$ cat config.mk
export PLATFORM = asap7
export DESIGN_NAME = serial_nibble_rx
export DESIGN_NICKNAME = d
export VERILOG_FILES = /design/src/rtl/serial_nibble_rx.sv
export SDC_FILE = /design/constraint.sdc
export NUM_CORES = 1
export LEC_CHECK = 0
export BUFFER_PORTS_ARGS = -buffer_cell BUFx2_ASAP7_75t_R
export CAP_MARGIN = 20
export CORE_MARGIN = 1
export CORE_UTILIZATION = 63
export CORNER = TC
export CTS_CLUSTER_SIZE = 40
export DETAILED_ROUTE_END_ITERATION = 7
export PLACE_DENSITY_LB_ADDON = 0.25
export RECOVER_POWER = 100
export SLEW_MARGIN = 25
export SYNTH_ARGS = -nofsm -noshare
export SYNTH_HDL_FRONTEND = slang
export SYNTH_SLANG_ARGS = --single-unit
$ cat constraint.sdc
# times in ps, capacitances in fF
create_clock -name clk -period 325 [get_ports clk]
set_input_delay 32.5 -clock clk [delete_from_list [all_inputs] [get_ports clk]]
set_output_delay 32.5 -clock clk [all_outputs]
set_load 0.5 [all_outputs]
$ cat src/rtl/serial_nibble_rx.sv
// serial_nibble_rx: UART-style serial receiver producing 4-bit words.
// The rx line passes through a SYNC_STAGES synchronizer. Each frame has a start
// bit, 4 data bits (LSB first) and a stop bit. Sampling happens at mid-bit.
// A good frame updates data_out and pulses data_valid for one cycle.
// A low stop bit pulses frame_err; the receiver then waits for the line to go high.
// Optional macro RX_PARITY_EN inserts one even-parity bit between the data and the stop bit.
//
// state     | meaning
// ----------+-----------------------------------------------------------
// IDLE      | line idle, waiting for rx_s low
// START     | half-bit wait, then confirm the start bit (reject glitches)
// DATA      | sample 4 data bits, one per bit period
// PARITY    | sample the even-parity bit (RX_PARITY_EN only)
// STOP      | sample the stop bit, then publish the word or flag an error
// WAIT_HIGH | bad stop seen; hold off until the line returns high
module serial_nibble_rx #(
    parameter int CLKS_PER_BIT = 16,
    parameter int SYNC_STAGES  = 2
) (
    input  logic       clk,
    input  logic       reset,
    input  logic       rx,
    output logic [3:0] data_out,
    output logic       data_valid,
    output logic       frame_err,
    output logic       parity_err,
    output logic       busy
);

    localparam int CW = $clog2(CLKS_PER_BIT);
    localparam logic [CW-1:0] FULL_LOAD = CW'(CLKS_PER_BIT - 1);
    localparam logic [CW-1:0] HALF_LOAD = CW'(CLKS_PER_BIT / 2 - 1);

    typedef enum logic [2:0] {
        IDLE      = 3'd0,
        START     = 3'd1,
        DATA      = 3'd2,
`ifdef RX_PARITY_EN
        PARITY    = 3'd5,
`endif
        STOP      = 3'd3,
        WAIT_HIGH = 3'd4
    } state_t;

    logic [SYNC_STAGES-1:0] sync_q;
    logic                   rx_s;

    state_t        state_q;
    logic [CW-1:0] clk_cnt_q;
    logic [1:0]    bit_idx_q;
    logic [3:0]    shift_q;
    logic [3:0]    data_out_q;
    logic          data_valid_q;
    logic          frame_err_q;
    logic          busy_q;
    logic          cnt_tc;

    // Synchronizer chain. Reset loads ones so the line looks idle.
    always_ff @(posedge clk or posedge reset) begin
        if (reset) begin
            sync_q <= '1;
        end else begin
            sync_q <= {sync_q[SYNC_STAGES-2:0], rx};
        end
    end

    assign rx_s   = sync_q[SYNC_STAGES-1];
    assign cnt_tc = (clk_cnt_q == '0);

`ifdef RX_PARITY_EN
    logic parity_bad_q;
    logic parity_err_q;
`endif

    // Receive FSM with down-counter bit timing and registered output pulses.
    always_ff @(posedge clk or posedge reset) begin
        if (reset) begin
            state_q      <= IDLE;
            clk_cnt_q    <= '0;
            bit_idx_q    <= 2'd0;
            shift_q      <= 4'd0;
            data_out_q   <= 4'd0;
            data_valid_q <= 1'b0;
            frame_err_q  <= 1'b0;
            busy_q       <= 1'b0;
`ifdef RX_PARITY_EN
            parity_bad_q <= 1'b0;
            parity_err_q <= 1'b0;
`endif
        end else begin
            data_valid_q <= 1'b0;
            frame_err_q  <= 1'b0;
`ifdef RX_PARITY_EN
            parity_err_q <= 1'b0;
`endif
            case (state_q)
                IDLE: begin
                    if (!rx_s) begin
                        state_q   <= START;
                        clk_cnt_q <= HALF_LOAD;
                        busy_q    <= 1'b1;
                    end
                end
                START: begin
                    if (cnt_tc) begin
                        if (rx_s) begin
                            // Start bit vanished by mid-bit: it was a glitch.
                            state_q <= IDLE;
                            busy_q  <= 1'b0;
                        end else begin
                            state_q   <= DATA;
                            bit_idx_q <= 2'd0;
                            clk_cnt_q <= FULL_LOAD;
                        end
                    end else begin
                        clk_cnt_q <= clk_cnt_q - 1'b1;
                    end
                end
                DATA: begin
                    if (cnt_tc) begin
                        shift_q[bit_idx_q] <= rx_s;
                        clk_cnt_q          <= FULL_LOAD;
                        if (bit_idx_q == 2'd3) begin
`ifdef RX_PARITY_EN
                            state_q <= PARITY;
`else
                            state_q <= STOP;
`endif
                        end else begin
                            bit_idx_q <= bit_idx_q + 2'd1;
                        end
                    end else begin
                        clk_cnt_q <= clk_cnt_q - 1'b1;
                    end
                end
`ifdef RX_PARITY_EN
                PARITY: begin
                    if (cnt_tc) begin
                        // Even parity: data bits plus parity bit must have an even count of ones.
                        parity_bad_q <= rx_s ^ (^shift_q);
                        clk_cnt_q    <= FULL_LOAD;
                        state_q      <= STOP;
                    end else begin
                        clk_cnt_q <= clk_cnt_q - 1'b1;
                    end
                end
`endif
                STOP: begin
                    if (cnt_tc) begin
                        if (rx_s) begin
                            // Go to IDLE mid-stop-bit so a start bit right after the stop is not missed.
                            state_q <= IDLE;
                            busy_q  <= 1'b0;
`ifdef RX_PARITY_EN
                            if (parity_bad_q) begin
                                parity_err_q <= 1'b1;
                            end else begin
                                data_out_q   <= shift_q;
                                data_valid_q <= 1'b1;
                            end
`else
                            data_out_q   <= shift_q;
                            data_valid_q <= 1'b1;
`endif
                        end else begin
                            frame_err_q <= 1'b1;
                            state_q     <= WAIT_HIGH;
                        end
                    end else begin
                        clk_cnt_q <= clk_cnt_q - 1'b1;
                    end
                end
                WAIT_HIGH: begin
                    if (rx_s) begin
                        state_q <= IDLE;
                        busy_q  <= 1'b0;
                    end
                end
                default: begin
                    state_q <= IDLE;
                    busy_q  <= 1'b0;
                end
            endcase
        end
    end

    assign data_out   = data_out_q;
    assign data_valid = data_valid_q;
    assign frame_err  = frame_err_q;
    assign busy       = busy_q;
`ifdef RX_PARITY_EN
    assign parity_err = parity_err_q;
`else
    assign parity_err = 1'b0;
`endif

endmodule

==> summary.md <==
| Metric | Value |
|---|---|
| Status | completed |
| Diodes inserted | 0 |
| Hold wc startpoint | rx |
| DPL Wire Length | between 150 and 200 µm |
| Total chip power | 0.284 mW |
| Vias in the first global route | 1045 |
| Share of cells above drive strength 1 | 21.9% |
| Io pins | 11 |
| Clk root buf | BUFx2 |
| Deepest clock path buffer count | 2 |
| CTS Buf Count | 3 |
| M4 Routed Length | 28 µm |
| CTS clk-pin slew, worst paths | 38 ps |
| Req. time, crit path | 358 ps |
| Starting Density | between 60% and 70% |
| Via Count | 1090 |
| Area of the mapped netlist | 16.8 µm² |
| Synth Warn # | 1 |
| WL final | 251 µm |
| CTS H-tree depth | 1 |
| DRT antenna net count | 0 |
| Die footprint | about 50 µm² |
| Fin Hold WS | 11.4 ps |
| Synth top area share | about half |
| Synth top area cells | DFFASRHQNx1 (50%), NAND2x1 (5.7%), INVx1 (5.5%) |
| Max Cap Viol | 0 |
| Largest net degree at the start of global routing | 23 |
| Global route overflow | 0 |
| FP Rows | 18 |
| Layout Utilization | about three quarters |
| Final Skew | 4.54 ps |
| CP arrival | around 320 ps |
| Reg2Reg Launch Point | clk_cnt_q[0] |
| DRC | 0 |
| GRT Total Usage | around 6.6% |
| Fmax | 3490 MHz |
| Crit path from | clk_cnt_q[0] |
| Final Max Slew Viols | 0 |
| First-pass detailed-route iteration total | 3 |
| Post-Synthesis Cells | 115 |
| Cell area power density | 14900 nW/µm² |
| Post-synthesis average cell area | 0.146 µm² |
| Final count of negative-setup-slack endpoints | 0 |
| Crit path time final | 286 ps |
| Drt initial violations | 38 |
| CP max FO | 12 |
| Synth Register Bits | 22 |
| Later-pin clock latency in the skew report | 48 ps |
| DR WL M3 | about 130 µm |
| Die width | 7.16 µm |
| Pleak | 12.1 nW |
| Total Nets Final | 150 |
| Hold Violations, Final | 0 |
| Worst VDD drop | around 0.0077 V |
| Post-Route Setup TNS | 0 ps |
| Cells after DPL | 176 |
| Crit end category | register |
| Core ar. | 24.9 µm² |
| Area leader, netlist | DFFASRHQNx1 |
| Clk sinks | 22 |
| RSZ-0062 raised after global routing | no |
| Fin crit share | between 80% and 90% |
| Die Y | 7.16 µm |
| CTS tree | built |
| First-pass GRT wire length | 444 µm |
| Routed len/inst | 1.38 µm |
| Synthesis-to-finish area growth | 14.1% |
| Startpoint types | register |
| Max-slew headroom | 43.2% |
| Min-delay worst type | input port to register |
| PortBufs | 9 |
| Via/cell ratio | 5.99 |
| Finished Layout Cells | 182 |
| Distinct cells, synth | 26 |
| RD Place Congestion | 0.507 |
| Wire length on M2 | slightly above 80 µm |
| Worst-Margin Slew | 182 ps |
| Seq/Total Area, Yosys | between 40% and 50% |
| Crit path kind | register to register |
[cells in the mapped netlist]
cell type    count
OA21x2           8
MAJx2            1
NAND2x1         11
AND4x2           2
AO21x1           3
INVx1           21
AND4x1           4
OAI22x1          1
TIEHIx1          1
AOI21x1          7
AND5x2           1
AOI22x1          1
TIELOx1          1
BUFx3            2
DFFASRHQNx1     22
AO221x2          1
BUFx2            3
OAI21x1          1
AO32x1           2
BUFx6f           2
NOR2x1           1
AND2x2           4
AOI211x1         2
AND5x1           3
AND3x1           9
OR3x1            1
[cell families after synthesis]
| family | share of synthesized area [%] |
|---|---|
| compound gates | 18.2 |
| fa+ha+maj | 0.783 |
| simple gates | 21.2 |
| buf+inv | 9.57 |
| flops | 49.7 |
| other cells | 0.522 |
[registers in the layout (all words and copies together) (netlist names)]
register and flops:
data_valid 1, state_q 3, bit_idx_q 2, busy 1
clk_cnt_q 4, frame_err 1, data_out 4, sync_q 2
shift_q 4
[layout make-up]
type                    instances  area, µm²
clock buffers                   3      0.219
clock inverters                 1     0.0729
fillers                       129       5.80
inverters                      21      0.919
multi-input cells              63       6.55
flip-flops and latches         22       8.34
well taps                      36       1.05
tie cells                      23       1.01
repair buffers                 13      0.977
[worst max-delay path, stage by stage (launching register included)]
cell and delay (ps):
DFFASRHQNx1 79, AND4x1 78, AND5x1 78, OA21x2 35
[metrics by stage]
step | instance area, µm² | setup WS (ps)
3_3_place_gp | 18.9 | 65.2
3_5_place_dp | 18.9 | 59.9
5_1_grt | 19.1 | 29.0
6_report | 19.1 | 38.6
4_1_cts | 19.3 | 54.2
2_1_floorplan | 17.7 | 94.4
[per-layer routing]
| layer | share of wire [%] | vias to the layer above | track usage (%) |
|---|---|---|---|
| M5 | 2.0 | 0 | 1.61 |
| M2 | 33 | 581 | 14.3 |
| M1 | - | 424 | - |
| M7 | 0 | - | 0 |
| M3 | 53 | 78 | 14.4 |
| M4 | 11 | 7 | 2.07 |
| M6 | 0 | 0 | 0 |
[layout by cell type, fill, tap and decap left out, types with 3 or more instances in the layout]
master	Yosys	layout
OA21x2	8	8
TIEHIx1	1	22
AND2x2	4	4
AND5x1	3	4
BUFx2	3	14
AND3x1	9	9
AO21x1	3	3
AND4x1	4	5
DFFASRHQNx1	22	22
INVx1	21	21
NAND2x1	11	11
AOI21x1	7	7
[power breakdown]
part           internal, mW  leakage (nW)  switching [mW]
Combinational        0.0582          8.28          0.0629
Clock                0.0109         0.281          0.0246
Sequential            0.103          3.57          0.0248
Total                 0.172          12.1           0.112
[final timing paths]
check	end	slack, ps	cells past startpoint
max reg2reg	data_out[3]	39	3
min in group asynchronous	state_q[2]	23	2
max	data_out[3]	39	3
min	sync_q[0]	11	3
min reg2reg	sync_q[1]	47	1
max in group asynchronous	sync_q[0]	226	2
[repair_timing]
| action | CTS | global route |
|---|---|---|
| hold buffers | 2 | 0 |
| resized for setup | 0 | 0 |
| endpoints found under the setup margin | 0 | 0 |
| setup buffers | 0 | 0 |
| endpoints found under the hold margin | 1 | 0 |
Power figures use the tool's default switching activity.
